This run uses the IHP SG13G2 PDK with a modified .lib file. The gates' delay, capacitance and power values were changed, so the results differ from those of the original IHP SG13G2. The other PDK files (.lef, .gds, wire RC) are unchanged.

File: src/rtl/rf_write_scheduler.sv
// Round-robin write-port scheduler for the 8x4 register file, with WRITE, ADD and CLEAR.
// Define RF_ADD_SAT_EN to make ADD saturate instead of wrap.
module rf_write_scheduler #(
  parameter int unsigned NREQ = 3,
  parameter int unsigned AW   = 3,
  parameter int unsigned DW   = 4
) (
  input  logic              clk,
  input  logic              reset,
  input  logic [NREQ-1:0]   req_valid,
  output logic [NREQ-1:0]   req_ready,
  input  logic [NREQ-1:0]   req_op,
  input  logic [NREQ*AW-1:0] req_addr,
  input  logic [NREQ*DW-1:0] req_data,
  input  logic              clear_start,
  output logic              busy,
  output logic [2:0]        grant_id,
  output logic [AW-1:0]     RF_add1,
  input  logic [DW-1:0]     RF_d1,
  output logic              RF_we,
  output logic [AW-1:0]     RF_wa,
  output logic [DW-1:0]     RF_wd
);

  localparam logic [2:0] LastRst = 3'(NREQ - 1);

  typedef enum logic [0:0] {StIdle, StClear} state_e;

  state_e          state_q, state_d;
  logic [AW-1:0]   clr_cnt_q, clr_cnt_d;
  logic [2:0]      last_q, grant_id_q;
  logic            stg_vld_q, stg_op_q;
  logic [AW-1:0]   stg_addr_q, add1_q;
  logic [DW-1:0]   stg_data_q;

  logic            accept;
  logic [2:0]      win;
  logic            sel_op;
  logic [AW-1:0]   sel_addr;
  logic [DW-1:0]   sel_data;
  logic [DW-1:0]   add_res;

  // Search starts one past the last winner; the first valid requester in that order wins.
  always_comb begin
    req_ready = '0;
    accept    = 1'b0;
    win       = last_q;
    sel_op    = 1'b0;
    sel_addr  = '0;
    sel_data  = '0;
    if (state_q == StIdle && !clear_start) begin
      for (int unsigned k = 1; k <= NREQ; k++) begin
        for (int unsigned j = 0; j < NREQ; j++) begin
          if (!accept && req_valid[j] && (j == (32'(last_q) + k) % NREQ)) begin
            accept       = 1'b1;
            win          = 3'(j);
            req_ready[j] = 1'b1;
            sel_op       = req_op[j];
            sel_addr     = req_addr[j*AW +: AW];
            sel_data     = req_data[j*DW +: DW];
          end
        end
      end
    end
  end

  always_comb begin
    state_d   = state_q;
    clr_cnt_d = clr_cnt_q;
    unique case (state_q)
      StIdle: begin
        if (clear_start) begin
          state_d   = StClear;
          clr_cnt_d = '0;
        end
      end
      StClear: begin
        clr_cnt_d = clr_cnt_q + 1'b1;
        if (clr_cnt_q == '1) state_d = StIdle;
      end
    endcase
  end

`ifdef RF_ADD_SAT_EN
  logic [DW:0] sum_ext;
  assign sum_ext = {1'b0, RF_d1} + {1'b0, stg_data_q};
  assign add_res = sum_ext[DW] ? '1 : sum_ext[DW-1:0];
`else
  assign add_res = RF_d1 + stg_data_q;
`endif

  always_comb begin
    RF_we = 1'b0;
    RF_wa = '0;
    RF_wd = '0;
    if (state_q == StClear) begin
      RF_we = 1'b1;
      RF_wa = clr_cnt_q;
    end else if (stg_vld_q) begin
      RF_we = 1'b1;
      RF_wa = stg_addr_q;
      RF_wd = stg_op_q ? add_res : stg_data_q;
    end
  end

  // Read address tracks the staged ADD and otherwise holds its last value.
  assign RF_add1  = (stg_vld_q && stg_op_q) ? stg_addr_q : add1_q;
  assign busy     = (state_q == StClear) || stg_vld_q;
  assign grant_id = grant_id_q;

  always_ff @(posedge clk) begin
    if (reset) begin
      state_q    <= StIdle;
      clr_cnt_q  <= '0;
      last_q     <= LastRst;
      grant_id_q <= LastRst;
      stg_vld_q  <= 1'b0;
      stg_op_q   <= 1'b0;
      stg_addr_q <= '0;
      stg_data_q <= '0;
      add1_q     <= '0;
    end else begin
      state_q   <= state_d;
      clr_cnt_q <= clr_cnt_d;
      stg_vld_q <= accept;
      if (accept) begin
        last_q     <= win;
        grant_id_q <= win;
        stg_op_q   <= sel_op;
        stg_addr_q <= sel_addr;
        stg_data_q <= sel_data;
      end
      if (stg_vld_q && stg_op_q) add1_q <= stg_addr_q;
    end
  end

endmodule

File: config.mk
export PLATFORM = ihp-sg13g2
export DESIGN_NAME = rf_write_scheduler
export DESIGN_NICKNAME = d
export VERILOG_FILES = /design/src/rtl/rf_write_scheduler.sv
export SDC_FILE = /design/constraint.sdc
export NUM_CORES = 1
export LEC_CHECK = 0
export BUFFER_PORTS_ARGS = -buffer_cell sg13g2_buf_2
export CELL_PAD_IN_SITES_DETAIL_PLACEMENT = 1
export CELL_PAD_IN_SITES_GLOBAL_PLACEMENT = 1
export CORE_MARGIN = 22
export CORE_UTILIZATION = 33
export CTS_CLUSTER_DIAMETER = 40
export CTS_CLUSTER_SIZE = 7
export DETAILED_ROUTE_END_ITERATION = 6
export GPL_ROUTABILITY_DRIVEN = 0
export LIB_FILES = /design/modified/sg13g2_stdcell_typ_1p20V_25C.lib
export MAX_ROUTING_LAYER = Metal4
export PLACE_DENSITY = 0.79
export SLEW_MARGIN = 20
export SYNTH_ARGS = -nofsm -noshare
export SYNTH_HDL_FRONTEND = slang
export SYNTH_SLANG_ARGS = --single-unit
File: constraint.sdc
create_clock -name clk -period 1.9 [get_ports clk]
set_clock_uncertainty 0.2 [all_clocks]
set_input_delay 0.19 -clock clk [delete_from_list [all_inputs] [get_ports clk]]
set_output_delay 0.19 -clock clk [all_outputs]
set_load 0.01 [all_outputs]
File: ihp-sg13g2_excerpts/config.mk
# From ihp-sg13g2/config.mk (excerpt)
# The design's config.mk overrides what is set with ?=.
export DONT_USE_CELLS += \
sg13g2_lgcp_1 \
sg13g2_sighold \
sg13g2_slgcp_1 \
sg13g2_dfrbp_2
export MIN_ROUTING_LAYER    ?= Metal2
export MAX_ROUTING_LAYER    ?= Metal5
File: ihp-sg13g2_excerpts/tech.lef
# From ihp-sg13g2/lef/sg13g2_tech.lef (excerpt)
LAYER Metal2
  TYPE ROUTING ;
  DIRECTION VERTICAL ;
  PITCH 0.48 ;
  WIDTH 0.20 ;
END Metal2
LAYER Metal3
  TYPE ROUTING ;
  DIRECTION HORIZONTAL ;
  PITCH 0.42 ;
  WIDTH 0.20 ;
END Metal3
LAYER Metal4
  TYPE ROUTING ;
  DIRECTION VERTICAL ;
  PITCH 0.48 ;
  WIDTH 0.20 ;
END Metal4
LAYER Metal5
  TYPE ROUTING ;
  DIRECTION HORIZONTAL ;
  PITCH 0.42 ;
  WIDTH 0.20 ;
END Metal5
# From ihp-sg13g2/lef/sg13g2_stdcell.lef (excerpt)
SITE CoreSite
  CLASS CORE ;
  SIZE 0.48 BY 3.78 ;
END CoreSite
File: ihp-sg13g2_excerpts/setRC.tcl
# From ihp-sg13g2/setRC.tcl (excerpt)
# Resistance in kohm and capacitance in pF, per um of wire. Final timing uses extracted values instead.
set_layer_rc -layer Metal2 -resistance 2.53519E-03 -capacitance 1.69121E-04
set_layer_rc -layer Metal3 -resistance 1.54329E-03 -capacitance 1.82832E-04
set_layer_rc -layer Metal4 -resistance 6.31424E-04 -capacitance 1.66454E-04
set_layer_rc -layer Metal5 -resistance 6.84051E-04 -capacitance 8.57431E-05
set_wire_rc -signal -resistance 2.07259E-03 -capacitance 1.73072E-04
set_wire_rc -clock -resistance 2.48603E-03 -capacitance 1.44812E-04
File: ihp-sg13g2_excerpts/modified/cells.lib
/* modified .lib (not the original values) */
/* Excerpt of the modified library that the flow read. Cells: for some kinds of gate, the type with
   the most instances after synthesis of the first run. Some cells of the worst setup path after
   layout of the first run are included. Some of that path's arcs have their delay table, with only
   the index points near the path's slews and loads. Where several tables fit an arc's edges, the
   slowest sets its delay; tables that set no delay on this path are left out. The other tables are
   samples, cut to their first index points. Everything else is left out. */
/* /design/modified/sg13g2_stdcell_typ_1p20V_25C.lib (modified) */
library (sg13g2_stdcell_typ_1p20V_25C) {
  delay_model : table_lookup;
  capacitive_load_unit (1,pf);
  leakage_power_unit : "1pW";
  time_unit : "1ns";
  voltage_unit : "1V";
  input_threshold_pct_fall : 50;
  input_threshold_pct_rise : 50;
  nom_voltage : 1.2;
  output_threshold_pct_fall : 50;
  output_threshold_pct_rise : 50;
  slew_lower_threshold_pct_fall : 20;
  slew_lower_threshold_pct_rise : 20;
  slew_upper_threshold_pct_fall : 80;
  slew_upper_threshold_pct_rise : 80;
  power_lut_template (POWER_7x7ds1) {
    variable_1 : input_transition_time;
    variable_2 : total_output_net_capacitance;
  }
  lu_table_template (TIMING_DELAY_7x7ds1) {
    variable_1 : input_net_transition;
    variable_2 : total_output_net_capacitance;
  }
  power_lut_template (passive_POWER_7x1ds1) {
    variable_1 : input_transition_time;
  }
  cell (sg13g2_a21oi_1) {
    area : 9.072;
    cell_leakage_power : 78.9891;
    pin (Y) {
      direction : "output";
      function : "!((A1*A2)+B1)";
      internal_power () {
        related_pin : "B1";
        rise_power (POWER_7x7ds1) {
          index_1 ("0.0186, 0.0966, 0.174");
          index_2 ("0.001, 0.0234");
          values ( \
            "0.00205045, 0.00245955", \
            "0.0019961, 0.00223201", \
            "0.0021369, 0.00216202" \
          );
        }
      }
    }
    pin (A1) {
      direction : "input";
      capacitance : 0.0039181;
      rise_capacitance : 0.0038817;
      fall_capacitance : 0.0039545;
    }
    pin (A2) {
      direction : "input";
      capacitance : 0.00396434;
      rise_capacitance : 0.00402457;
      fall_capacitance : 0.00390411;
    }
    pin (B1) {
      direction : "input";
      capacitance : 0.00374178;
      rise_capacitance : 0.00383344;
      fall_capacitance : 0.00365013;
    }
  }
  cell (sg13g2_a21oi_2) {
    area : 14.5152;
    pin (Y) {
      direction : "output";
      function : "!((A1*A2)+B1)";
      timing () {
        related_pin : "A1";
        timing_sense : negative_unate;
        timing_type : combinational;
        cell_rise (TIMING_DELAY_7x7ds1) {
          index_1 ("0.0186, 0.0966, 0.174");
          index_2 ("0.001, 0.0468");
          values ( \
            "0.0580573, 0.242787", \
            "0.0915251, 0.286814", \
            "0.109126, 0.323709" \
          );
        }
      }
    }
    pin (A1) {
      direction : "input";
      capacitance : 0.00755695;
      rise_capacitance : 0.00748554;
      fall_capacitance : 0.00762835;
    }
    pin (A2) {
      direction : "input";
      capacitance : 0.00790436;
      rise_capacitance : 0.00802277;
      fall_capacitance : 0.00778596;
    }
    pin (B1) {
      direction : "input";
      capacitance : 0.00733214;
      rise_capacitance : 0.00751615;
      fall_capacitance : 0.00714813;
    }
  }
  cell (sg13g2_and2_1) {
    area : 9.072;
    cell_leakage_power : 78.4377;
    pin (X) {
      direction : "output";
      function : "(A*B)";
      timing () {
        related_pin : "A";
        timing_sense : positive_unate;
        timing_type : combinational;
        cell_rise (TIMING_DELAY_7x7ds1) {
          index_1 ("0.0186, 0.0966");
          index_2 ("0.001, 0.0234");
          values ( \
            "0.0855238, 0.174256", \
            "0.127048, 0.217036" \
          );
        }
      }
    }
    pin (A) {
      direction : "input";
      capacitance : 0.00259341;
      rise_capacitance : 0.00259526;
      fall_capacitance : 0.00259155;
    }
    pin (B) {
      direction : "input";
      capacitance : 0.00258684;
      rise_capacitance : 0.00264129;
      fall_capacitance : 0.00253239;
    }
  }
  cell (sg13g2_buf_1) {
    area : 7.2576;
    cell_leakage_power : 107.007;
    pin (X) {
      direction : "output";
      function : "A";
    }
    pin (A) {
      direction : "input";
      capacitance : 0.00221812;
      rise_capacitance : 0.00224688;
      fall_capacitance : 0.00218937;
    }
  }
  cell (sg13g2_buf_2) {
    area : 9.072;
    pin (X) {
      direction : "output";
      function : "A";
      timing () {
        related_pin : "A";
        timing_sense : positive_unate;
        timing_type : combinational;
        cell_rise (TIMING_DELAY_7x7ds1) {
          index_1 ("0.0186, 0.0966");
          index_2 ("0.001, 0.0468");
          values ( \
            "0.0779349, 0.175421", \
            "0.129977, 0.228965" \
          );
        }
      }
    }
    pin (A) {
      direction : "input";
      capacitance : 0.00256687;
      rise_capacitance : 0.00260974;
      fall_capacitance : 0.00252401;
    }
  }
  cell (sg13g2_dfrbpq_1) {
    area : 48.9888;
    cell_leakage_power : 398.202;
    pin (Q) {
      direction : "output";
      function : "IQ";
    }
    pin (CLK) {
      direction : "input";
      capacitance : 0.00340671;
      rise_capacitance : 0.0036523;
      fall_capacitance : 0.00312018;
      internal_power () {
        rise_power (passive_POWER_7x1ds1) {
          index_1 ("0.0186, 0.0966, 0.174");
          values ( \
            "0.0108259, 0.0104473, 0.0104732" \
          );
        }
      }
    }
    pin (D) {
      direction : "input";
      capacitance : 0.00174613;
      rise_capacitance : 0.00173372;
      fall_capacitance : 0.00175856;
    }
    pin (RESET_B) {
      direction : "input";
      capacitance : 0.00625659;
      rise_capacitance : 0.00626881;
      fall_capacitance : 0.00624641;
    }
    ff (IQ,IQN) {
      clear : "RESET_B'";
      clocked_on : "CLK";
      next_state : "D";
    }
  }
  cell (sg13g2_dfrbpq_2) {
    area : 50.8032;
    pin (Q) {
      direction : "output";
      function : "IQ";
      timing () {
        related_pin : "CLK";
        timing_sense : non_unate;
        timing_type : rising_edge;
        cell_rise (TIMING_DELAY_7x7ds1) {
          index_1 ("0.0186, 0.0966");
          index_2 ("0.001, 0.0468");
          values ( \
            "0.293088, 0.418679", \
            "0.358799, 0.484374" \
          );
        }
      }
    }
    pin (CLK) {
      direction : "input";
      capacitance : 0.00341824;
      rise_capacitance : 0.00366426;
      fall_capacitance : 0.00313122;
    }
    pin (D) {
      direction : "input";
      capacitance : 0.00175063;
      rise_capacitance : 0.0017384;
      fall_capacitance : 0.00176289;
    }
    pin (RESET_B) {
      direction : "input";
      capacitance : 0.00631079;
      rise_capacitance : 0.00632353;
      fall_capacitance : 0.00630017;
    }
    ff (IQ,IQN) {
      clear : "RESET_B'";
      clocked_on : "CLK";
      next_state : "D";
    }
  }
  cell (sg13g2_inv_1) {
    area : 5.4432;
    cell_leakage_power : 37.8019;
    pin (Y) {
      direction : "output";
      function : "!(A)";
      timing () {
        related_pin : "A";
        timing_sense : negative_unate;
        timing_type : combinational;
        cell_rise (TIMING_DELAY_7x7ds1) {
          index_1 ("0.0186, 0.0966");
          index_2 ("0.001, 0.0234");
          values ( \
            "0.0203591, 0.0840479", \
            "0.0394351, 0.126105" \
          );
        }
      }
    }
    pin (A) {
      direction : "input";
      capacitance : 0.00326889;
      rise_capacitance : 0.00332789;
      fall_capacitance : 0.00320991;
    }
  }
  cell (sg13g2_mux2_1) {
    area : 18.144;
    cell_leakage_power : 201.998;
    pin (X) {
      direction : "output";
      function : "(!S*A0)+(S*A1)";
      timing () {
        related_pin : "S";
        timing_sense : negative_unate;
        timing_type : combinational;
        when : "(A0 * !A1)";
        cell_rise (TIMING_DELAY_7x7ds1) {
          index_1 ("0.0186, 0.0966, 0.174");
          index_2 ("0.001, 0.0234");
          values ( \
            "0.177965, 0.284598", \
            "0.229249, 0.336042", \
            "0.261142, 0.367895" \
          );
        }
        cell_fall (TIMING_DELAY_7x7ds1) {
          index_1 ("0.0966, 0.174");
          index_2 ("0.001, 0.0234");
          values ( \
            "0.264868, 0.366515", \
            "0.29763, 0.399096" \
          );
        }
      }
    }
    pin (A0) {
      direction : "input";
      capacitance : 0.00330885;
      rise_capacitance : 0.00335938;
      fall_capacitance : 0.00325832;
    }
    pin (A1) {
      direction : "input";
      capacitance : 0.00343269;
      rise_capacitance : 0.00348301;
      fall_capacitance : 0.00338236;
    }
    pin (S) {
      direction : "input";
      capacitance : 0.00600987;
      rise_capacitance : 0.00606494;
      fall_capacitance : 0.0059548;
    }
  }
  cell (sg13g2_nand2_1) {
    area : 7.2576;
    cell_leakage_power : 60.9342;
    pin (Y) {
      direction : "output";
      function : "!(A*B)";
      internal_power () {
        related_pin : "B";
        rise_power (POWER_7x7ds1) {
          index_1 ("0.0186, 0.0966, 0.174");
          index_2 ("0.001, 0.0234");
          values ( \
            "0.00182224, 0.00196007", \
            "0.00167973, 0.0018329", \
            "0.00178841, 0.00177529" \
          );
        }
      }
    }
    pin (A) {
      direction : "input";
      capacitance : 0.00337654;
      rise_capacitance : 0.00342534;
      fall_capacitance : 0.00332774;
    }
    pin (B) {
      direction : "input";
      capacitance : 0.0034844;
      rise_capacitance : 0.00362236;
      fall_capacitance : 0.00334643;
    }
  }
  cell (sg13g2_nand3_1) {
    area : 9.072;
    pin (Y) {
      direction : "output";
      function : "!(A*B*C)";
      timing () {
        related_pin : "A";
        timing_sense : negative_unate;
        timing_type : combinational;
        cell_fall (TIMING_DELAY_7x7ds1) {
          index_1 ("0.0186, 0.0966");
          index_2 ("0.001, 0.0234");
          values ( \
            "0.0579871, 0.237921", \
            "0.0916352, 0.286547" \
          );
        }
      }
    }
    pin (A) {
      direction : "input";
      capacitance : 0.00336933;
      rise_capacitance : 0.00341142;
      fall_capacitance : 0.00332725;
    }
    pin (B) {
      direction : "input";
      capacitance : 0.0035211;
      rise_capacitance : 0.00364444;
      fall_capacitance : 0.00339776;
    }
    pin (C) {
      direction : "input";
      capacitance : 0.00348563;
      rise_capacitance : 0.00362729;
      fall_capacitance : 0.00334397;
    }
  }
  cell (sg13g2_nor2_1) {
    area : 7.2576;
    cell_leakage_power : 41.4618;
    pin (Y) {
      direction : "output";
      function : "!(A+B)";
      timing () {
        related_pin : "A";
        timing_sense : negative_unate;
        timing_type : combinational;
        cell_rise (TIMING_DELAY_7x7ds1) {
          index_1 ("0.0186, 0.0966, 0.174");
          index_2 ("0.001, 0.0234");
          values ( \
            "0.0654387, 0.269751", \
            "0.102353, 0.318302", \
            "0.12241, 0.360666" \
          );
        }
      }
    }
    pin (A) {
      direction : "input";
      capacitance : 0.00410492;
      rise_capacitance : 0.00406644;
      fall_capacitance : 0.00414339;
    }
    pin (B) {
      direction : "input";
      capacitance : 0.00394073;
      rise_capacitance : 0.00404024;
      fall_capacitance : 0.00384121;
    }
  }
  cell (sg13g2_o21ai_1) {
    area : 9.072;
    cell_leakage_power : 73.4512;
    pin (Y) {
      direction : "output";
      function : "!((A1+A2)*B1)";
      timing () {
        related_pin : "A1";
        timing_sense : negative_unate;
        timing_type : combinational;
        cell_rise (TIMING_DELAY_7x7ds1) {
          index_1 ("0.0186, 0.0966");
          index_2 ("0.001, 0.0234");
          values ( \
            "0.10561, 0.353331", \
            "0.15065, 0.404531" \
          );
        }
      }
    }
    pin (A1) {
      direction : "input";
      capacitance : 0.00337155;
      rise_capacitance : 0.00346418;
      fall_capacitance : 0.00327892;
    }
    pin (A2) {
      direction : "input";
      capacitance : 0.0033406;
      rise_capacitance : 0.00352754;
      fall_capacitance : 0.00315366;
    }
    pin (B1) {
      direction : "input";
      capacitance : 0.00320963;
      rise_capacitance : 0.00329962;
      fall_capacitance : 0.00311964;
    }
  }
  cell (sg13g2_or2_1) {
    area : 9.072;
    cell_leakage_power : 79.2775;
    pin (X) {
      direction : "output";
      function : "(A+B)";
      timing () {
        related_pin : "A";
        timing_sense : positive_unate;
        timing_type : combinational;
        cell_rise (TIMING_DELAY_7x7ds1) {
          index_1 ("0.0186, 0.0966");
          index_2 ("0.001, 0.0234, 0.039");
          values ( \
            "0.0839864, 0.182288, 0.247003", \
            "0.13936, 0.238442, 0.303236" \
          );
        }
      }
    }
    pin (A) {
      direction : "input";
      capacitance : 0.00239469;
      rise_capacitance : 0.00238552;
      fall_capacitance : 0.00240384;
    }
    pin (B) {
      direction : "input";
      capacitance : 0.00222821;
      rise_capacitance : 0.00227849;
      fall_capacitance : 0.00217791;
    }
  }
  cell (sg13g2_tiehi) {
    area : 7.2576;
    cell_leakage_power : 31.3557;
    pin (L_HI) {
      direction : "output";
      function : "1";
    }
  }
  cell (sg13g2_xnor2_1) {
    area : 14.5152;
    cell_leakage_power : 107.122;
    pin (Y) {
      direction : "output";
      function : "!(A^B)";
      timing () {
        related_pin : "A";
        timing_sense : non_unate;
        timing_type : combinational;
        cell_rise (TIMING_DELAY_7x7ds1) {
          index_1 ("0.0186, 0.0966, 0.174");
          index_2 ("0.001, 0.0234, 0.039");
          values ( \
            "0.0734347, 0.25166, 0.373068", \
            "0.110616, 0.295087, 0.416987", \
            "0.133714, 0.332595, 0.455548" \
          );
        }
      }
    }
    pin (A) {
      direction : "input";
      capacitance : 0.00511583;
      rise_capacitance : 0.00514603;
      fall_capacitance : 0.00508563;
    }
    pin (B) {
      direction : "input";
      capacitance : 0.00463036;
      rise_capacitance : 0.00464975;
      fall_capacitance : 0.00461098;
    }
  }
}
# results with the modified .lib
---- Yosys cells after proc, flatten, opt, wreduce, memory -nomap -nowiden ----
Index checks and enable logic that the tools add are counted.
word-level totals
  logic and storage cells ................. 139
  input bits .............................. 34
  bits in registers ....................... 19
cells by class
  eq/ne operators ......................... 8
  div/mod/pow operators ................... 3
  bitwise gates (word level) .............. 1
  mux-type cells .......................... 80
  reduce and logical (&&, ||, !) cells .... 34
  $add $sub $neg .......................... 5
operator list
  operator                 number
  $eq A1 B32 Y1 const A    3
  $eq A2 B32 Y1 const A    3
  $logic_not A32 Y1        3
  $mod A32 B2 Y32 const B  3
  $mux W3                  25
  $mux W4                  13
  $mux W1                  40
  $logic_and A1 B1 Y1      19
  $logic_not A1 Y1         9
  $reduce_bool A9 Y1       1
  $add A3 B2 Y4 const B    2
  $pmux W3 S2              1
  $add A3 B1 Y4 const B    1
  $add A4 B4 Y4            1
  $add A3 B1 Y3 const B    1
  $eq A3 B3 Y1 const B     1
  $reduce_and A3 Y1        1
  $ne A2 B2 Y1 const B     1
  $pmux W1 S2              1
  $logic_or A1 B1 Y1       1
  $not A1 Y1               1

---- Depth between registers and ports, before layout ----
Gate-level depths: netlist of the first run.
  depth after elaboration ................. 47
  mapped depth ............................ 7
  gate-level depth less buffers ........... 5

---- Least setup slack after synthesis of the first run ----
OpenSTA, ideal clock, no wires.
  path kind ............................... flip-flop to flip-flop
  start ................................... reg state_q
  end ..................................... reg stg_addr_q[0]
  arrival time ............................ 1504 ps
  library setup time ...................... 269 ps
  slack ................................... -73 ps
  required time ........................... 1431 ps
  stages on the path, launching flop included .. 7
  cell sequence ........................... dfrbpq_1 > buf_16 > nor2_2 > nand2_2 > a21oi_2 > a221oi_1 > a221oi_1
on the way
  cells in the longest elaborated chain, start to end .. 3
ends and longest elaborated chain
  item                                       RTL line  text
  from (decl)                                29        state_e state_q, state_d;
  from (signal assigned)                     113       state_q <= StIdle;
  from (signal assigned)                     123       state_q <= state_d;
  $not A1 Y1 (*)                             n/a
  $logic_and A1 B1 Y1 (*)                    51        if (state_q == StIdle && !clear_start) begin
  $mux W3 / $mux W1 (equally long branches)  51
  to (signal assigned)                       130       stg_addr_q <= sel_addr;
  to (decl)                                  33        logic [AW-1:0] stg_addr_q, add1_q;
Every way passes the cells marked *; elsewhere a longest branch is shown, timed or not.
A chain may end at the register's enable or synchronous reset.

---- Worst setup path in the final report of the first run ----
  start ................................... reg stg_data_q[0]
  end ..................................... out RF_wd[3]
on the way
  cells in the longest elaborated chain, start to end .. 4
ends and longest elaborated chain
  item                    RTL line  text
  from (decl)             34        logic [DW-1:0] stg_data_q;
  from (signal assigned)  131       stg_data_q <= sel_data;
  $add A4 B4 Y4           89        assign add_res = RF_d1 + stg_data_q;
  $mux W4                 102       RF_wd = stg_op_q ? add_res : stg_data_q;
  $mux W4                 99        end else if (stg_vld_q) begin
  $mux W4                 96        if (state_q == StClear) begin
  to (decl)               22        output logic [DW-1:0] RF_wd
No other way between the ends.

---- The excerpt's cells in the synthesized netlist of the first run ----
cells by type
  cell                           number  area of all instances (µm²)
  dfrbpq_1                       18      881.8
  nand2_1                        18      130.6
  a21oi_1                        13      117.9
  inv_1                          13      70.8
  nor2_1                         11      79.8
  o21ai_1                        10      90.7
  buf_1                          5       36.3
  xnor2_1                        4       58.1
  mux2_1                         3       54.4
  and2_1                         3       27.2
  buf_2                          3       27.2
  nand3_1                        2       18.1
  or2_1                          2       18.1
  a21oi_2                        1       14.5
  tiehi                          1       7.3
  types not in the excerpt (13)  35      451.5
  total                          142     2084.5

---- Worst setup path after layout of the first run, arc by arc ----
Extracted parasitics: loads include the wires, and delays are computed at the effective capacitance, not at the whole load.
start of the path
  path kind ............................... flip-flop to output port
  clock arrival at the launching flip-flop .. 0.2778 ns
arcs
  cell      timing arc  edges         input wire delay (ns)  input slew (ns)  output load (pF)  cell delay (ns)  arrival at the output (ns)
  dfrbpq_2  CLK -> Q    rise -> rise  0.0000                 0.0646           0.0129            0.3646           0.6424
  nand3_1   A -> Y      rise -> fall  0.0001                 0.0698           0.0040            0.1059           0.7484
  a21o_1    A1 -> X     fall -> fall  0.0000                 0.0878           0.0177            0.2260           0.9744
  a21oi_2   A1 -> Y     fall -> rise  0.0004                 0.0962           0.0094            0.1272           1.1020
  mux2_1    S -> X      rise -> fall  0.0001                 0.0992           0.0075            0.2956           1.3978
  mux2_1    S -> X      fall -> rise  0.0001                 0.0733           0.0040            0.2283           1.6261
  buf_2     A -> X      rise -> rise  0.0000                 0.0594           0.0129            0.1306           1.7568
end of the path
  arrival time ............................ 1.7570 ns
  required time ........................... 1.5100 ns
  slack ................................... -0.2470 ns

# results with the modified .lib
==> impl_results.md, run 1 <==
* Post-synthesis simple-gate area fraction at 0.1906
* Final WS setup at -247.0 ps
* DP Cell Count at between 200 and 250
* Cell count after synthesis at around 140
* Most common cell after layout, fill and taps aside: buf_2
* Vias in the first global route at around 1300
* Clock-pin slew on the worst setup and hold paths at approximately 60 ps
* Grt ovf at 0
* Die Wd at between 100 and 150 um
* Total negative setup slack at -583.7 ps
* Final setup fails at 8
* Clock Path Buffers at 2
* Largest net degree at the start of global routing at 9
* Via count at between 1000 and 1500
* Fin. max-slew vios at 0
* Pins over their fanout limit at 0
* Routed vias/inst at about 5.1
* Share of cells above drive strength 1 at 0.3333
* Failing checks: setup timing
* Area of placed instances at roughly 0.0027 mm2
* Layout Nets at between 200 and 300
* Reg-to-Reg Start: grant_id[1]$_SDFFE_PP1P_
* Reg2reg setup slack at -40 ps
* Library cells used by synthesis at 28
* Gr usage total at 0.07473
* Inserted Diodes at 0
* Yosys reg bits at 18
* Pwr dens at ~320 mW/mm2
* H-tree lvl count at 2
* Highest metal used: Metal4
* Mux share of post-synthesis cell area at 0.02611
* Critical Path Start: stg_data_q[0]$_SDFFE_PP0P_
* Reg2Reg Depth at 6
* Worst Path Required at between 1500 and 2000 ps
* Combinational family with the most area after synthesis: compound AO/OA/AOI/OAI gates
* Max cap viols at 0
* ANT nets after route at 0
* Sink Count at 18
* N_taps at 0
* Worst Path Max Fanout at 3
* Leakage at 108.0 nW
* Crit start category: register
* Average wire per standard cell at roughly 24 um
* Most frequent cells in the layout: buf_2 (51), buf_1 (22), tiehi (18)
* PortBufs at 50
* Critical path capture point type: output port
* Worst slew pin tran at roughly 300 ps
* Pre-CTS WS at -36.93 ps
* Root Driver: buf_4
* Maximum vdd ir drop at about 5 mV
* DRT Metal2 WL at 3437 um
* RSZ-0062 raised after global routing: true
* Final hold viol count at 0
* Seq/Total Area, Yosys at 0.4230
* Initial Utilization at 0.3482
* Xor-xnor portion of the synthesized cell area at 0.02785
* Worst Hold Launch: req_addr[3]
* Critical path arrival at between 1500 and 2000 ps
* First DRT Iteration DRCs at just under 90
* Core ar. at 0.005988 mm2
* Fmax achieved at 465.8 MHz
* Worst Hold Class: primary input to register
* Tmin final at about 2100 ps
* FF-to-FF End: stg_addr_q[0]$_SDFFE_PP0P_
* Synthesized area at around 0.0021 mm2
* Worst-skew pair later-pin latency at ~280 ps
* # rows at 20
* Crit share post-route at 1.130
* Worst Hold Endpoint: stg_addr_q[0]$_SDFFE_PP0P_
* Run status: finished, violations left
* First-pass DRT Iterations at 4
* Finished Cell Area at about 0.003 mm2
* Boundary pin count at 52
* CTS Buf Count at 5
* Worst Hold Depth at 3
* Layout area overhead at 44.04%
* Yosys synthesis warning count at 1
* CTS tree: built
* First-pass GRT wire length at roughly 9000 um
* Antenna violations before repair at 0
* Metal3 wire length at 2282 um
* Crit Path Category: register to output port
* Slew margin rel. at 0.8823
* Metal4 WL at between 70 and 80 um
* Die Y at 123.5 um
* Compound-Gate Fraction of Synth Area at 0.2392
* DRC at 0
* Synth Area per Inst at approximately 15 um2
* HPWL Detailed at roughly 4700 um
* Final wirelength at 5791 um
* Die Area at 0.01525 mm2
* Non-Filler Instances at between 200 and 250
-- where the power goes --
group	internal, mW	switching, mW	total [mW]
clock network	0.162	0.0987	0.261
logic	0.0794	0.0810	0.160
registers	0.524	0.0136	0.538
-- sequential cells by signal (all words and copies together), names as in the netlist --
signal and cells:
stg_data_q 4, add1_q 3, clr_cnt_q 3, stg_addr_q 3, grant_id 2, state_q 1
stg_op_q 1, stg_vld_q 1
-- stage by stage --
step	hold slack, ps	total power, mW	utilization
2_1_floorplan	186.1	0.6235	-
3_3_place_gp	289.3	0.6831	0.4555
3_5_place_dp	293.4	0.6861	0.4555
4_1_cts	37.23	0.9620	0.4952
5_1_grt	36.82	0.9944	0.5015
6_report	48.93	0.9595	0.5015
-- cell usage after synthesis (all sizes together) --
cell	number	area, um2
nand2	19	141.5
dfrbpq	18	881.8
a21oi	14	132.5
inv	13	70.76
a221oi	12	174.2
nor2	12	90.72
o21ai	10	90.72
buf	9	108.9
a22oi	7	75.94
nor2b	4	36.29
xnor2	4	58.06
and2	3	27.22
mux2	3	54.43
or2	3	29.03
a21o	2	25.40
nand2b	2	18.14
nand3	2	18.14
and4	1	16.33
nand4	1	10.89
nor3	1	9.072
tiehi	1	7.258
tielo	1	7.258
-- worst max-delay path by stage --
stage / endpoint / slack [ps] / depth (start not counted)
after floorplan: stg_addr_q[0]$_SDFFE_PP0P_ / -6 / 6
after global placement: stg_op_q$_SDFFE_PP0P_ / 4 / 5
after detailed placement: RF_wd[3] / -40 / 6
after CTS: RF_wd[3] / -290 / 6
after global routing: RF_wd[3] / -370 / 6
final: RF_wd[3] / -250 / 6
-- routing by layer --
layer | vias to the layer above | GRT usage
Metal5 | - | -
Metal4 | 0 | 0
Metal3 | 14 | 0.07374
Metal2 | 526 | 0.1508
Metal1 | 679 | -
-- critical path, stage by stage (launching register included) --
cell and delay (ps):
dfrbpq_2 360, nand3_1 110, a21o_1 230, a21oi_2 130
mux2_1 300, mux2_1 230, buf_2 130
-- kinds of logic (layout without fill, tap and decap cells) --
kind of cell,Yosys count,in the layout
compound gates,45,45
xor+xnor,4,4
buf+inv,22,100
flops,18,18
mux,3,3
other cells,2,19
simple gates,48,48
-- repair_timing --
item                                    4_1_cts  5_1_grt
endpoints found under the hold margin         2        0
pin swaps                                     5        6
setup buffers                                 3        5
gates resized for setup                      12        1
hold buffers                                  2        0
endpoints found under the setup margin       18       18
-- layout make-up --
cell class                 instances  area, um2
multi-input combinational        100       1027
fill                             456       2985
clock buffer                       8      108.9
sequential                        18      892.7
timing repair buffer              79      765.7
tie                               19      137.9
inverter                          13      70.76
Power figures use the tool's default switching activity.
==> inputs of run 2 (changes only) <==
ABC_CLOCK_PERIOD_IN_PS = 1900   (was unset)
CORE_UTILIZATION = 30   (was 33)
PLACE_DENSITY = 0.73   (was 0.79)
RECOVER_POWER = 100   (was unset)
# results with the modified .lib
==> run 2 against run 1 <==
Via count is 1.3% lower. Sequential share of layout area is 0.26 points lower. Die area is 6.4% higher. The run still ends with setup timing unresolved. Critical endpoint unchanged. Hold slack worse by 1.9 ps. Power is 1.2% higher. Sequential power hardly changed.
==> impl_results.md, run 2 (synthesis gave the netlist of run 1 again) <==
* Run status: finished, violations left
* Failing checks: setup timing
* Average wire per standard cell at 24.62 um (+0.76%)
* Final wirelength at 5786 um (about the same)
* Reg with most FFs: stg_data_q
* HPWL Detailed at 4716 um (+0.19%)
* Pwr dens at 321.3 mW/mm2 (+0.55%)
* Grt ovf at 0 (unchanged)
* Most common cell after layout, fill and taps aside: buf_2
* Tmin final at 2102 ps (-45.07 ps)
* Fmax achieved at 475.8 MHz (+2.1%)
* Crit share post-route at 1.106 (-0.02372)
* Final core occ at 0.4586 (-0.04294)
* Slew margin rel. at 0.8754 (-0.006862)
* Max reg flops at 4 (unchanged)
* Max cap viols at 0 (unchanged)
* # rows at 21 (+5.0%)
* Layout Nets at 268 (-0.74%)
* PortBufs at 50 (unchanged)
* Final WS setup at -201.9 ps (+45.07 ps)
* Boundary pin count at 52 (unchanged)
* N_taps at 0 (unchanged)
* First DRT Iteration DRCs at 25 (-71%)
* Layout area overhead at 45.00%
* H-tree lvl count at 2 (unchanged)
* Critical path capture point type: output port
* Worst Path Required at 1510 ps (about the same)
* Die Y at 127.4 um (+3.1%)
* Most frequent cells in the layout: buf_2 (52), tiehi (18), buf_1 (18)
* Critical Path Most Common Cell: mux2_1
* CP max-delay cell: dfrbpq_2
* Worst hold slack at 47.07 ps (-1.863 ps)
* Sink Count at 18 (unchanged)
* Reg2reg setup slack at -60 ps (-20 ps)
* Die Area at 0.01622 mm2 (+6.4%)
* Crit start category: register
* Slowest stage delay, CP at 360 ps (about the same)
* Crit Path Category: register to output port
* Maximum vdd ir drop at 3.585 mV (-29%)
* Final hold viol count at 0 (unchanged)
* Fin. max-slew vios at 0 (unchanged)
* Crit-path cells: nand3_1, a21o_1, a21oi_2, mux2_1, mux2_1, buf_2
* Worst slew pin tran at 312.4 ps (+17.21 ps)
* Gr usage total at 0.06809 (-0.006645)
* Worst-skew pair later-pin latency at 280 ps (about the same)
* Non-Filler Instances at 235 (-0.84%)
* Pins over their fanout limit at 0 (unchanged)
* Share of cells above drive strength 1 at 0.3702 (+0.03688)
* Worst Path Max Fanout at 3 (unchanged)
* Routed vias/inst at 5.119 (-0.47%)
* Critical path arrival at 1710 ps (-50 ps)
* RSZ-0062 raised after global routing: true
* Root Driver: buf_4
* ANT nets after route at 0 (unchanged)
* Leakage at 129.7 nW (+20%)
* Clock Path Buffers at 2 (unchanged)
* Die Wd at 127.4 um (+3.1%)
* CTS Buf Count at 5 (unchanged)
* Antenna violations before repair at 0 (unchanged)
* First-pass GRT wire length at 8632 um (-4.2%)
* Final setup fails at 12 (+4)
* CTS tree: built
* Clock-pin slew on the worst setup and hold paths at 70 ps (about the same)
* Via count at 1203 (-1.3%)
* Initial Utilization at 0.3163 (-0.03191)
* First-pass DRT Iterations at 4 (unchanged)
* DP Cell Count at 218 (-0.91%)
* Worst Hold Class: primary input to register
* Largest net degree at the start of global routing at 9 (unchanged)
* Inserted Diodes at 0 (unchanged)
* DRC at 0 (unchanged)
* Core ar. at 0.006592 mm2 (+10%)
* Vias in the first global route at 1351 (+2.5%)
run 2: changes by cell type in the layout (fill, tap and decap cells not counted), sizes merged:
cell	change
dlygate4sd3	+1
buf	-3
run 2: final cells by class:
type | count | area [um2]
Fill cell | 489 | 3569
Inverter | 13 | 72.58
Multi-Input combinational cell | 100 | 1060
Tie cell | 19 | 137.9
Clock buffer | 8 | 108.9
Timing Repair Buffer | 77 | 753.0
Sequential cell | 18 | 890.9
run 2: metrics by stage:
step / worst slack [ps] / setup TNS (ps) / instance area, um2 / power (mW)
floorplan: -6.391 / -12.78 / 2232 / 0.6235
global placement: 17.46 / 0 / 2727 / 0.6865
detailed placement: -26.85 / -87.46 / 2727 / 0.6883
CTS: -230.9 / -777.7 / 2921 / 0.9630
global route: -305.7 / -2320 / 3023 / 1.008
finish: -201.9 / -741.6 / 3023 / 0.9712
run 2: critical path: cells and delay by family, from the launching register on:
| family | cells | cell delay (ps) |
|---|---|---|
| multiplexers | 2 | 510 |
| flip-flops | 1 | 360 |
| AO/OA/AOI/OAI | 2 | 330 |
| buffers and inverters | 1 | 130 |
| AND/OR/NAND/NOR | 1 | 110 |
run 2: path summary, 6_finish.rpt:
kind | end | start | cells after the start
worst min-delay path | stg_addr_q[1]$_SDFFE_PP0P_ | req_addr[4] | 3
worst max register to register | stg_data_q[1]$_SDFFE_PP0P_ | grant_id[0]$_SDFFE_PP0P_ | 6
worst min register to register | stg_data_q[3]$_SDFFE_PP0P_ | stg_data_q[3]$_SDFFE_PP0P_ | 2
worst max-delay path | RF_wd[3] | stg_data_q[0]$_SDFFE_PP0P_ | 6
run 2: what timing repair did:
| action | 4_1_cts | 5_1_grt |
|---|---|---|
| setup buffers | 5 | 2 |
| endpoints found under the setup margin | 15 | 21 |
| hold endpoints to repair | 3 | 2 |
| gates resized for setup | 8 | 14 |
| pin swaps | 6 | 18 |
| hold buffers | 1 | 2 |
run 2: power by group:
group	switching, mW	internal, mW	total (mW)
Clock	0.108	0.163	0.271
Sequential	0.0124	0.523	0.536
Combinational	0.0835	0.0811	0.165
run 2: layer usage:
layer / wire length [um] / GRT usage / vias up
Metal1: - / - / 674
Metal5: 0 / - / -
Metal2: 3346 / 0.1323 / 520
Metal3: 2391 / 0.07103 / 9
Metal4: 47 / 0 / 0
==> inputs of run 3 (changes only) <==
SETUP_SLACK_MARGIN = 0.15   (was unset)
# results with the modified .lib
==> run 3 against run 2 <==
The flow still finishes with violations (setup timing). Global-route usage rose by 0.46 points. Worst setup slack got worse by 1.1 ps. Via count rose by 7.1%. Die area did not move. Routed wire length rose by 8.6%. Hold slack got worse by 44 ps. Maximum frequency barely moved. Clock power fell by 1%. Clock-buffer cell count did not move.
==> impl_results.md, run 3 (synthesis gave the netlist of run 1 again) <==
* First-pass DRT Iterations at 4 (unchanged)
* Worst Hold Launch: reset
* CTS tree: built
* First-pass GRT wire length at 9302 um (+7.8%)
* Max cap viols at 0 (unchanged)
* Core ar. at 0.006592 mm2 (unchanged)
* Pins over their fanout limit at 0 (unchanged)
* Non-Filler Instances at 252 (+7.2%)
* Total internal power at 0.7917 mW (+3.2%)
* Worst-skew pair later-pin latency at 270 ps (about the same)
* H-tree lvl count at 2 (unchanged)
* Boundary pin count at 52 (unchanged)
* Layout Nets at 285 (+6.3%)
* CP max-delay cell: dfrbpq_2
* Finished Cell Area at 0.003242 mm2 (+7.3%)
* PortBufs at 50 (unchanged)
* DRC at 0 (unchanged)
* Comb pwr share at 0.196 (+0.026)
* Largest net degree at the start of global routing at 9 (unchanged)
* Final hold viol count at 0 (unchanged)
* Crit start category: register
* N_taps at 0 (unchanged)
* HPWL Detailed at 4600 um (-2.5%)
* Die Y at 127.4 um (unchanged)
* Worst Hold Class: primary input to register
* Crit share post-route at 1.107 (about the same)
* Root Driver: buf_4
* Critical path capture point type: output port
* Final wirelength at 6281 um (+8.6%)
* Share of cells above drive strength 1 at 0.3889 (+0.01868)
* Slowest stage delay, CP at 370 ps (about the same)
* Worst slew pin tran at 286.2 ps (-26.26 ps)
* Reg-to-Reg Start: grant_id[0]$_SDFFE_PP0P_
* WP buf/inv at 1 (unchanged)
* Inserted Diodes at 0 (unchanged)
* Leakage at 123.6 nW (-4.7%)
* Clock Path Buffers at 2 (unchanged)
* Maximum vdd ir drop at 1.736 mV (-52%)
* Tmin final at 2103 ps (+1.147 ps)
* Fin. max-slew vios at 0 (unchanged)
* Critical path arrival at 1710 ps (about the same)
* Vias in the first global route at 1458 (+7.9%)
* Pwr dens at 308.3 mW/mm2 (-4.0%)
* Fraction of power spent switching nets at 0.2079 (-0.002270)
* Antenna violations before repair at 0 (unchanged)
* Average wire per standard cell at 24.92 um (+1.2%)
* Critical Path Start: stg_data_q[0]$_SDFFE_PP0P_
* RSZ-0062 raised after global routing: true
* Failing checks: setup timing
* CP top delay family: multiplexers
* Final WS setup at -203.0 ps (-1.147 ps)
* Max reg flops at 4 (unchanged)
* Die Area at 0.01622 mm2 (unchanged)
* Run status: finished, violations left
* PnR Total Power at 0.9996 mW (+2.9%)
* # rows at 21 (unchanged)
* Critical Path Most Common Cell: mux2_1
* Final core occ at 0.4919 (+0.03331)
* Clock-pin slew on the worst setup and hold paths at 70 ps (about the same)
* CTS Buf Count at 5 (unchanged)
* Worst hold slack at 3.262 ps (-43.80 ps)
* Reg with most FFs: stg_data_q
* Layout area overhead at 55.53%
* ANT nets after route at 0 (unchanged)
* Area of placed instances at 0.002716 mm2 (-0.40%)
* Die Wd at 127.4 um (unchanged)
* Final setup fails at 9 (-3)
* Via count at 1288 (+7.1%)
* Worst Path Max Fanout at 3 (unchanged)
* DP Cell Count at 219 (+0.46%)
* Seq pwr share at 0.537 (-0.014)
* Fmax achieved at 475.5 MHz (about the same)
* First DRT Iteration DRCs at 68 (+170%)
* Crit Path Category: register to output port
* Clock network fraction of design power at 0.267 (-0.012)
* Most common cell after layout, fill and taps aside: buf_2
* Most frequent cells in the layout: buf_2 (57), buf_1 (26), tiehi (18)
* Slew margin rel. at 0.8859 (+0.01047)
* Worst Path Required at 1510 ps (about the same)
* Grt ovf at 0 (unchanged)
* Initial Utilization at 0.3163 (unchanged)
* Gr usage total at 0.07269 (+0.004598)
* Crit-path cells: nand3_1, a21o_1, a21oi_2, mux2_1, mux2_1, buf_2
* NetSw at 0.2079 mW (+1.8%)
* Sink Count at 18 (unchanged)
* Routed vias/inst at 5.111 (-0.16%)
## run 3: changes by cell type in the layout (fill, tap and decap cells not counted), sizes merged
cell and change:
dlygate4sd3 -2, buf +19
## run 3: layout make-up
cell class | count | area [um2]
tie cells | 19 | 137.9
multi-input cells | 100 | 1047
clock buffers | 8 | 108.9
fillers | 502 | 3349
repair buffers | 94 | 978.0
flip-flops and latches | 18 | 892.7
inverters | 13 | 78.02
## run 3: timing repair
action / in CTS / in global routing
setup buffers: 13 / 11
endpoints found under the setup margin: 22 / 24
gates resized for setup: 23 / 18
hold buffers: 0 / 1
pin swaps: 13 / 15
hold endpoints to repair: 0 / 1
## run 3: power by group through the flow
stage / clock, mW / combinational (mW) / sequential [mW]
floorplan: 0 / 0.0842 / 0.543
global placement: 0 / 0.140 / 0.543
detailed placement: 0 / 0.141 / 0.544
CTS: 0.271 / 0.166 / 0.536
global route: 0.287 / 0.213 / 0.538
finish: 0.267 / 0.196 / 0.537
## run 3: stage by stage
step	worst slack, ps	setup TNS (ps)
final	-203.0	-652.2
after global routing	-304.5	-2190
after CTS	-234.0	-503.1
after detailed placement	-22.05	-28.22
after global placement	-4.267	-4.267
after floorplan	-6.391	-12.78
## run 3: layer usage
| layer | global-route usage | share of wire | wire length, um | up-vias |
|---|---|---|---|---|
| Metal5 | - | 0 | 0 | - |
| Metal2 | 0.1387 | 0.59 | 3688 | 568 |
| Metal3 | 0.07769 | 0.40 | 2487 | 14 |
| Metal1 | - | - | - | 706 |
| Metal4 | 0 | 0.017 | 104 | 0 |
## run 3: final timing paths
path / slack (ps) / cells past startpoint / end
max reg2reg: -70 / 6 / stg_data_q[0]$_SDFFE_PP0P_
min: 3 / 2 / clr_cnt_q[1]$_SDFFE_PP0P_
max: -200 / 6 / RF_wd[3]
min reg2reg: 370 / 2 / stg_addr_q[1]$_SDFFE_PP0P_
